===== src/rtl/wb_arbiter.sv =====
// wb_arbiter: merges ALU and load results onto the single register file write port.
// ALU results go directly into a registered write stage; load results are buffered
// in a small circular FIFO that is always drained ahead of the ALU once it fills.
// Optional feature: define WB_STALL_CNT_EN to add the saturating ALU stall counter
// output alu_stall_cnt_o.
module wb_arbiter #(
  parameter int XLEN           = 32,
  parameter int REG_IDX_WIDTH  = 5,
  parameter int LSU_FIFO_DEPTH = 2
) (
  input  logic                     clk,
  input  logic                     rst,
  input  logic                     alu_valid_i,
  output logic                     alu_ready_o,
  input  logic [REG_IDX_WIDTH-1:0] alu_rd_idx_i,
  input  logic [XLEN-1:0]          alu_wdata_i,
  input  logic                     lsu_valid_i,
  output logic                     lsu_ready_o,
  input  logic [REG_IDX_WIDTH-1:0] lsu_rd_idx_i,
  input  logic [XLEN-1:0]          lsu_wdata_i,
  output logic                     rd_en_o,
  output logic [REG_IDX_WIDTH-1:0] rd_idx_o,
  output logic [XLEN-1:0]          rd_wdata_o,
  output logic                     lsu_fifo_empty_o
`ifdef WB_STALL_CNT_EN
  ,
  output logic [31:0]              alu_stall_cnt_o
`endif
);

  localparam int PTR_W = (LSU_FIFO_DEPTH > 1) ? $clog2(LSU_FIFO_DEPTH) : 1;
  localparam int CNT_W = PTR_W + 1;
  localparam logic [CNT_W-1:0] FULL_CNT = CNT_W'(LSU_FIFO_DEPTH);

  // Stage p0: load FIFO storage and control state
  logic [REG_IDX_WIDTH-1:0] fifo_idx_p0  [LSU_FIFO_DEPTH];
  logic [XLEN-1:0]          fifo_data_p0 [LSU_FIFO_DEPTH];
  logic [PTR_W-1:0]         rd_ptr_p0;
  logic [PTR_W-1:0]         wr_ptr_p0;
  logic [CNT_W-1:0]         cnt_p0;
  logic                     empty_p0;

  // Stage p1: registered write port
  logic                     rd_vld_p1;
  logic [REG_IDX_WIDTH-1:0] rd_idx_p1;
  logic [XLEN-1:0]          rd_wdata_p1;

  // Arbitration results
  logic                     full;
  logic                     fifo_has_data;
  logic                     push;
  logic                     pop;
  logic                     alu_sel;
  logic                     sel_vld;
  logic [REG_IDX_WIDTH-1:0] sel_idx;
  logic [XLEN-1:0]          sel_wdata;
  logic [CNT_W-1:0]         cnt_next;

  // Saturating increment for the stall counter
  function automatic logic [31:0] sat_inc32(input logic [31:0] v);
    sat_inc32 = (v == 32'hFFFF_FFFF) ? v : v + 32'd1;
  endfunction

  // Arbitration: a full FIFO drains first, then the ALU, then any buffered load
  always_comb begin
    full          = (cnt_p0 == FULL_CNT);
    fifo_has_data = (cnt_p0 != '0);
    alu_ready_o   = !rst && !full;
    lsu_ready_o   = !rst && !full;
    push          = lsu_valid_i && lsu_ready_o;
    alu_sel       = alu_valid_i && alu_ready_o;
    pop           = full || (!alu_valid_i && fifo_has_data);
    sel_vld       = alu_sel || pop;
    sel_idx       = alu_sel ? alu_rd_idx_i : fifo_idx_p0[rd_ptr_p0];
    sel_wdata     = alu_sel ? alu_wdata_i  : fifo_data_p0[rd_ptr_p0];
    cnt_next      = cnt_p0 + CNT_W'(push) - CNT_W'(pop);
  end

  // FIFO pointers, occupancy and registered empty flag
  always_ff @(posedge clk) begin
    if (rst) begin
      rd_ptr_p0 <= '0;
      wr_ptr_p0 <= '0;
      cnt_p0    <= '0;
      empty_p0  <= 1'b1;
    end else begin
      if (push) wr_ptr_p0 <= wr_ptr_p0 + PTR_W'(1);
      if (pop)  rd_ptr_p0 <= rd_ptr_p0 + PTR_W'(1);
      cnt_p0   <= cnt_next;
      empty_p0 <= (cnt_next == '0);
    end
  end

  // FIFO storage: data only, no reset needed
  always_ff @(posedge clk) begin
    if (push) begin
      fifo_idx_p0[wr_ptr_p0]  <= lsu_rd_idx_i;
      fifo_data_p0[wr_ptr_p0] <= lsu_wdata_i;
    end
  end

  // Write stage: x0 writes consume the handshake but never reach the register file
  always_ff @(posedge clk) begin
    if (rst) begin
      rd_vld_p1   <= 1'b0;
      rd_idx_p1   <= '0;
      rd_wdata_p1 <= '0;
    end else begin
      rd_vld_p1 <= sel_vld && (sel_idx != '0);
      if (sel_vld && (sel_idx != '0)) begin
        rd_idx_p1   <= sel_idx;
        rd_wdata_p1 <= sel_wdata;
      end
    end
  end

  assign rd_en_o          = rd_vld_p1;
  assign rd_idx_o         = rd_idx_p1;
  assign rd_wdata_o       = rd_wdata_p1;
  assign lsu_fifo_empty_o = empty_p0;

`ifdef WB_STALL_CNT_EN
  logic [31:0] stall_cnt_p0;

  // Count cycles where the ALU offers a result but the FIFO drain blocks it
  always_ff @(posedge clk) begin
    if (rst) begin
      stall_cnt_p0 <= '0;
    end else if (alu_valid_i && !alu_ready_o) begin
      stall_cnt_p0 <= sat_inc32(stall_cnt_p0);
    end
  end

  assign alu_stall_cnt_o = stall_cnt_p0;
`endif

endmodule

===== config.mk =====
export PLATFORM = asap7
export DESIGN_NAME = wb_arbiter
export DESIGN_NICKNAME = d
export VERILOG_FILES = /design/src/rtl/wb_arbiter.sv
export SDC_FILE = /design/constraint.sdc
export NUM_CORES = 1
export LEC_CHECK = 0
export ABC_AREA = 0
export BUFFER_PORTS_ARGS = -buffer_cell BUFx3_ASAP7_75t_R
export CORE_ASPECT_RATIO = 0.9
export CORE_MARGIN = 2.5
export CORE_UTILIZATION = 50
export CORNER = TC
export DETAILED_ROUTE_END_ITERATION = 7
export HOLD_SLACK_MARGIN = 10.0
export MAX_ROUTING_LAYER = M5
export PLACE_DENSITY = 0.74
export SLEW_MARGIN = 40
export SYNTH_ARGS = -nofsm -noshare
export SYNTH_HDL_FRONTEND = slang
export SYNTH_SLANG_ARGS = --single-unit

===== constraint.sdc =====
# times in ps, capacitances in fF
create_clock -name clk -period 410 [get_ports clk]
set_clock_uncertainty 20 [all_clocks]
set_input_delay 41 -clock clk [delete_from_list [all_inputs] [get_ports clk]]
set_output_delay 41 -clock clk [all_outputs]
set_load 2 [all_outputs]

# Word-level counts from Yosys, hierarchy flattened
# Memory sizes are Yosys's and may differ from the RTL's. A register that Yosys moved wholly into a read port is not among the register bits.
# Index checks and enable logic that the tools add are counted.
[classes] add_sub_neg=4 n_reduce_logical=13 n_mul=0 bitwise_logic=0 div_mod_pow=0 magnitude_cmp=0 n_eq_ne=1 mux=8 n_shift=0
[op_table] cell="two-way mux 32 bit" count=1
[op_table] cell="two-way mux 1 bit" count=6
[op_table] cell="logical AND 1 bit" count=5
[op_table] cell="two-way mux 5 bit" count=1
[op_table] cell="nonzero test 5 bit" count=1
[op_table] cell="logical NOT 1 bit" count=3
[op_table] cell="adder 1 bit, second input constant" count=2
[op_table] cell="adder 2 x 1 -> 2 bit" count=1
[op_table] cell="== test 2 bit, second input constant" count=1
[op_table] cell="logical NOT 2 bit" count=1
[op_table] cell="logical OR 1 bit" count=2
[op_table] cell="nonzero test 2 bit" count=1
[op_table] cell="subtractor 2 x 1 -> 2 bit" count=1
[word_totals] latch_bits=0 wordCells=35 mem_bits_ro=0 regBits=43 mem_count=2 ramBits=74 out_inout_bits=41 input_bits=78
[mem_list] name="fifo_data_p0" depth=2 word_bits=32 read_ports=1 rd_ports_with_merged_regs=1 wr=1 line="37" source="logic [XLEN-1:0] fifo_data_p0 [LSU_FIFO_DEPTH];"
[mem_list] name="fifo_idx_p0" depth=2 word_bits=5 read_ports=1 rd_ports_with_merged_regs=1 wr=1 line="36" source="logic [REG_IDX_WIDTH-1:0] fifo_idx_p0 [LSU_FIFO_DEPTH];"

# Longest topological paths before layout
# Gate-level depths: netlist of run 1.
[logic_depth] ltp_word=7 ltp_mapped=10 ltp_nobuf=6

# Worst setup path after synthesis of run 1
# No wires, ideal clock.
[synth_path] path_type="register to register" start="register with a tool-made name" end="register rd_wdata_p1[2], in the netlist rd_wdata_o[2]" setup_slack_ps=92.3 t_arrival_ps=276.9 synth_period_minus_slack_ps=317.7 setup_ps=20.8 path_stages_with_launch=11 required_ps=369.2 path_buffers=4 cell_sequence="DFFHQNx1 -> BUFx6f -> INVx2 -> BUFx6f -> AO21x1 -> NAND3x1 -> AOI211x1 -> AO21x1 -> BUFx6f -> BUFx12f -> AOI221x1"
[synth_lines] element="end signal, assigned" line="112" source="rd_wdata_p1 <= sel_wdata;"
[synth_lines] element="end, declared" line="46" source="logic [XLEN-1:0] rd_wdata_p1;"

==> results of run 1 <==
==> cell usage in the layout (no fill, tap or decap), drive strengths merged <==
cell type	n
DFFHQN	118
NAND2	40
OR3	2
AOI221	35
AOI21	2
AOI211	1
OA21	5
AND3	7
BUF	417
XOR2	2
OA211	35
AND4	2
OAI21	1
OR4	1
AO221	1
AOI22	1
NOR2	77
AO211	1
NAND3	1
INV	48
OR2	4
AND2	41
AO21	116
==> state kept, by name, summed over array words and instances, names as in the netlist, named ones only <==
| signal | cells |
|---|---|
| fifo_data_p0 | 64 |
| fifo_idx_p0 | 10 |
| rd_idx_o | 5 |
| cnt_p0 | 2 |
| rd_en_o | 1 |
| lsu_fifo_empty_o | 1 |
| wr_ptr_p0 | 1 |
| rd_ptr_p0 | 1 |
| rd_wdata_o | 32 |
==> layer usage <==
metal | vias to the layer above | track usage
M1 | 2722 | -
M2 | 3414 | 0.156
M3 | 394 | 0.130
M4 | 78 | 0.0391
M5 | 0 | 0.0315
M6 | 0 | -
M7 | - | -
==> cells in the mapped netlist <==
| master | count | area share |
|---|---|---|
| AND3x1 | 7 | 0.0076 |
| BUFx12f | 3 | 0.0098 |
| AOI221x1 | 35 | 0.089 |
| AOI21x1 | 2 | 0.0029 |
| AND4x1 | 1 | 0.0013 |
| OA211x2 | 35 | 0.051 |
| XOR2x2 | 2 | 0.0040 |
| NAND2x2 | 2 | 0.0036 |
| AO211x2 | 1 | 0.0029 |
| AOI211x1 | 1 | 0.0022 |
| AO221x1 | 1 | 0.0018 |
| OAI21x1 | 1 | 0.0015 |
| OA21x2 | 5 | 0.0064 |
| INVx3 | 1 | 0.00091 |
| INVx2 | 2 | 0.0015 |
| AOI22x1 | 1 | 0.0018 |
| BUFx3 | 3 | 0.0033 |
| NAND3x1 | 1 | 0.0020 |
| OR2x2 | 3 | 0.0033 |
| BUFx4f | 1 | 0.0015 |
| OR2x6 | 1 | 0.0022 |
| INVx1 | 44 | 0.024 |
| AND2x2 | 41 | 0.045 |
| OR4x1 | 1 | 0.0013 |
| DFFHQNx1 | 118 | 0.43 |
| BUFx6f | 5 | 0.0091 |
| BUFx2 | 40 | 0.036 |
| AND4x2 | 1 | 0.0015 |
| NAND2x1 | 38 | 0.041 |
| OR3x1 | 2 | 0.0022 |
| AO21x1 | 116 | 0.13 |
| NOR2x1 | 77 | 0.084 |
==> final timing paths <==
kind | end | startpoint | slack, ps
min | fifo_data_p0[1][19]$_DFFE_PP_ | lsu_wdata_i[19] | 13
max | rd_wdata_o[14]$_SDFFE_PP0P_ | flop | 39
min reg2reg | rd_wdata_o[28]$_SDFFE_PP0P_ | rd_wdata_o[28]$_SDFFE_PP0P_ | 42
max reg2reg | rd_wdata_o[14]$_SDFFE_PP0P_ | flop | 39
==> cell families (layout without fill, tap and decap cells) <==
logic type	Yosys count	after routing	synth area share
and+or+nand+nor	175	175	0.195
buffers and inverters	99	465	0.0863
DFF	118	118	0.429
AOI/OAI and AO/OA	198	198	0.286
xor gates and xnor gates	2	2	0.00400
==> worst min-delay path, delay by kind of cell <==
kind,cells,cell delay [ps]
compound gates,1,20
buf+inv,4,66
==> cell type report <==
type                    count  area, sq um  share of cell area
multi-input cells         375         38.9               0.343
flip-flops and latches    118         34.4               0.303
repair buffers            390         30.6               0.270
clock buffers              27         4.80              0.0423
well taps                  86         2.51              0.0221
inverters                  47         2.11              0.0186
clock inverters             1       0.0729            0.000643
==> power groups by stage <==
| stage | sequential (mW) | combinational (mW) | clock [mW] |
|---|---|---|---|
| after detailed placement | 0.515 | 0.296 | 0 |
| final | 0.506 | 0.362 | 0.364 |
| after floorplan | 0.508 | 0.246 | 0 |
| after CTS | 0.506 | 0.342 | 0.366 |
| after global placement | 0.514 | 0.292 | 0 |
| after global routing | 0.510 | 0.380 | 0.378 |
==> results.py, run 1 <==
metrics = {
    "outcome": {
        "outcome": "complete, no violations",
    },
    "route": {
        "wl_m4_um": 240,
        "dr.first_iter.drc_count": 117,
        "drc": 0,
        "viasPerCell": 6.33,
        "detail_route.first_pass.iterations": 4,
        "highest_layer": "M5",
        "num_vias": 6608,
        "avgRoutedWirePerCell_um": 1.93,
        "wl_mm": 2.01,
        "drt-m2-wl_um": 764,
        "antenna_left": 0,
        "dr_wl_m3_um": 912,
    },
    "placed_design": {
        "gp_congestion": 0.586,
        "port_buffers": 118,
        "place_area_sq_um": 89.9,
        "dp_hpwl_mm": 1.29,
        "pre_cts_slack_ps": 51.5,
        "placedCellCount": 760,
    },
    "timing": {
        "worstMarginPinSlew_ps": 155,
        "setup_tns_ps": 0,
        "finalSetupViolations": 0,
        "finalHoldViolCount": 0,
        "fin_crit_sh": 0.906,
        "drv_slew": 0,
        "max_slew_margin": 0.514,
        "rsz0062_at_grt": "false",
        "timing.hold.ws_ps": 13.2,
        "worst_slack_ps": 38.6,
        "max_freq_mhz": 2690,
        "fin_crit_ps": 371,
    },
    "layout": {
        "final_core_util": 0.735,
        "nets": 1027,
        "nFillCells": 670,
        "syn_to_final_growth_pct": 41.3,
        "final_cell_area_sq_um": 113,
        "antenna_cells": 0,
        "stdcell_count": 1044,
        "drive_above_1_share": 0.534,
    },
    "cts": {
        "cts_resized": 0,
        "cts_setup_buffers": 0,
        "clockBufferDepth": 2,
        "cts_tree": "done",
        "cts_sinks": 118,
        "cts_hold_buffers": 159,
        "clockRootBuffer": "BUFx4",
        "htreeDepth": 4,
        "path_clk_slew_ps": 13,
        "cts-buffers-inserted": 17,
        "clk_latency_ps": 82,
    },
    "power_and_ir_drop": {
        "cellPowerDensity_nw_per_um2": 10900,
        "peakVddDrop_v": 0.00473,
        "p_sw_mw": 0.326,
        "finalPower_mw": 1.23,
        "switching_share": 0.264,
        "p_int_mw": 0.907,
        "pwr-share-comb": 0.294,
        "seq_power_share": 0.411,
        "leakagePower_nw": 96.6,
        "clock_power_share": 0.295,
    },
    "floorplan": {
        "die_area_sq_um": 312,
        "row_count": 43,
        "ioPinCount": 119,
        "core_area_sq_um": 154,
        "fp.dieH_um": 17.0,
        "start_util": 0.520,
        "die_w_um": 18.4,
    },
    "worst_setup_path": {
        "crit_buf_inv": 2,
        "worstPathCellList": "BUFx3 > AND2x2 > AO21x1 > OR2x6 > AND4x2 > AO21x1 > BUFx3 > AOI221x1",
        "end_kind": "flop",
        "crit_slowest_cell": "DFFHQNx1",
        "required_ps": 459,
        "path_class": "reg -> reg",
        "slowest_delay_ps": 69,
        "crit_fanout": 22,
        "r2r_cells": 8,
        "crit_family": "simple AND/OR/NAND/NOR gates",
        "crit_cells": 8,
        "start_kind": "flop",
        "cp.arrival_ps": 421,
    },
    "yosys": {
        "syn_inst": 592,
        "ys_warn_count": 1,
        "synth.distinct_cells": 32,
        "synth.avg_cell_area_sq_um": 0.136,
        "synth_seq_cells": 118,
        "synth_area_sq_um": 80.2,
        "synth_fp_nets": 670,
        "ys_seq_area_frac": 0.429,
    },
    "worst_hold_path": {
        "min_path_type": "in -> reg",
        "min_path_cells": 5,
    },
    "grt": {
        "grt_pass1_vias": 5896,
        "grt_max_degree": 53,
        "overflow": 0,
        "grt_use_total": 0.0943,
        "grt_pass1_wl_mm": 2.90,
    },
    "flow_run": {
        "max_cap_viol_count": 0,
    },
}
Power figures use the tool's default switching activity.
==> run 2, diff against run 1 <==
--- a/config.mk
+++ b/config.mk
@@ -7,14 +7,16 @@
 export LEC_CHECK = 0
 export ABC_AREA = 0
 export BUFFER_PORTS_ARGS = -buffer_cell BUFx3_ASAP7_75t_R
+export CELL_PAD_IN_SITES_DETAIL_PLACEMENT = 2
+export CELL_PAD_IN_SITES_GLOBAL_PLACEMENT = 2
 export CORE_ASPECT_RATIO = 0.9
 export CORE_MARGIN = 2.5
-export CORE_UTILIZATION = 50
+export CORE_UTILIZATION = 37
 export CORNER = TC
 export DETAILED_ROUTE_END_ITERATION = 7
 export HOLD_SLACK_MARGIN = 10.0
 export MAX_ROUTING_LAYER = M5
-export PLACE_DENSITY = 0.74
+export PLACE_DENSITY_LB_ADDON = 0.1
 export SLEW_MARGIN = 40
 export SYNTH_ARGS = -nofsm -noshare
 export SYNTH_HDL_FRONTEND = slang
==> results.py, run 2 (synthesis gave the netlist of run 1 again) <==
metrics = {
    "cts": {
        "cts_setup_buffers": 0,
        "path_clk_slew_ps": 15,
        "cts_tree": "done",
        "clockRootBuffer": "BUFx4",
        "clockBufferDepth": 2,
        "clk_latency_ps": 84,
        "cts_resized": 0,
        "cts_sinks": 118,
        "cts-buffers-inserted": 17,
        "htreeDepth": 4,
    },
    "route": {
        "wl_mm": 2.68,
        "antenna_left": 0,
        "num_vias": 6927,
        "avgRoutedWirePerCell_um": 2.50,
        "viasPerCell": 6.47,
        "dr.first_iter.drc_count": 139,
        "drc": 0,
        "detail_route.first_pass.iterations": 3,
    },
    "floorplan": {
        "start_util": 0.377,
        "core_area_sq_um": 213,
        "die_area_sq_um": 389,
        "fp.dieH_um": 19.0,
        "die_w_um": 20.5,
        "ioPinCount": 119,
        "row_count": 51,
    },
    "layout": {
        "nets": 1033,
        "syn_to_final_growth_pct": 45.2,
        "drive_above_1_share": 0.540,
        "layout_common_cells": "BUFx2 (262), BUFx3 (128), DFFHQNx1 (118)",
        "mostFrequentLayoutCell": "BUFx2",
        "final_core_util": 0.548,
        "top_register": "fifo_data_p0",
        "antenna_cells": 0,
        "final_cell_area_sq_um": 117,
        "nFillCells": 1544,
        "largest_reg_flops": 64,
    },
    "worst_setup_path": {
        "start_kind": "flop",
        "crit_fanout": 17,
        "end_kind": "flop",
        "required_ps": 459,
        "path_class": "reg -> reg",
        "cp.arrival_ps": 432,
    },
    "grt": {
        "grt_pass1_wl_mm": 3.62,
        "grt_pass1_vias": 6673,
        "grt_use_total": 0.0942,
        "grt_max_degree": 75,
        "overflow": 0,
    },
    "placed_design": {
        "gp_congestion": 0.553,
        "place_area_sq_um": 90.5,
        "port_buffers": 118,
        "dp_hpwl_mm": 1.49,
    },
    "timing": {
        "setup_tns_ps": 0,
        "max_freq_mhz": 2610,
        "worstMarginPinSlew_ps": 186,
        "fin_crit_sh": 0.935,
        "rsz0062_at_grt": "false",
        "drv_slew": 0,
        "fin_crit_ps": 383,
        "finalSetupViolations": 0,
        "max_slew_margin": 0.419,
        "finalHoldViolCount": 0,
    },
    "worst_hold_path": {
        "hp-start": "lsu_wdata_i[12]",
        "min_path_type": "in -> reg",
    },
    "outcome": {
        "outcome": "complete, no violations",
    },
    "power_and_ir_drop": {
        "peakVddDrop_v": 0.00330,
        "cellPowerDensity_nw_per_um2": 11700,
        "leakagePower_nw": 102,
        "finalPower_mw": 1.36,
    },
    "flow_run": {
        "max_cap_viol_count": 0,
    },
}
[run 2: critical path, cell delays in order (launching register included)]
cell and delay, ps:
DFFHQNx1 71, INVx2 43, AO21x1 39, NAND3x1 28, AOI211x1 41, NAND2x2 52, BUFx3 44, AOI221x1 24
[run 2: worst paths after layout]
check | to | slack [ps] | depth (start not counted)
max | rd_wdata_o[22]$_SDFFE_PP0P_ | 27 | 7
min | fifo_data_p0[1][12]$_DFFE_PP_ | 13 | 5
max reg2reg | rd_wdata_o[22]$_SDFFE_PP0P_ | 27 | 7
min reg2reg | rd_wdata_o[0]$_SDFFE_PP0P_ | 42 | 1
[run 2: stage by stage]
step / worst slack, ps / hold slack [ps] / instances
final: 26.6 / 13.3 / 1070
after floorplan: 92.3 / 29.2 / 592
after global routing: 12.9 / 9.60 / 1070
after CTS: 35.8 / -40.7 / 970
after detailed placement: 49.0 / 40.8 / 776
after global placement: 56.8 / 41.2 / 773
[run 2: power by group]
| part | switching, mW | leakage, nW | internal, mW | total, mW |
|---|---|---|---|---|
| clock | 0.159 | 9.86 | 0.323 | 0.482 |
| sequential | 0.0521 | 26.9 | 0.456 | 0.508 |
| combinational | 0.155 | 64.8 | 0.219 | 0.374 |
| total | 0.366 | 102 | 0.998 | 1.36 |
[run 2: cell type report]
class	instances	area (sq um)	share of cell area
multi-input cells	375	38.9	0.334
flip-flops and latches	118	34.4	0.295
repair buffers	396	31.5	0.271
clock buffers	27	6.18	0.0530
well taps	102	2.97	0.0255
inverters	47	2.11	0.0181
clock inverters	5	0.408	0.00350
[run 2: repair_timing]
item                                    4_1_cts  5_1_grt
hold buffers                                162       99
hold endpoints to repair                    117       56
endpoints found under the setup margin        0        0
[run 2: layer usage]
layer	share of wire	wire (um)	vias to the layer above	track usage
M5	0.033	88	0	0.0235
M2	0.38	1020	3850	0.147
M1	-	-	2738	-
M3	0.52	1390	262	0.152
M6	0	0	0	-
M4	0.066	178	77	0.0281
M7	0	0	-	-
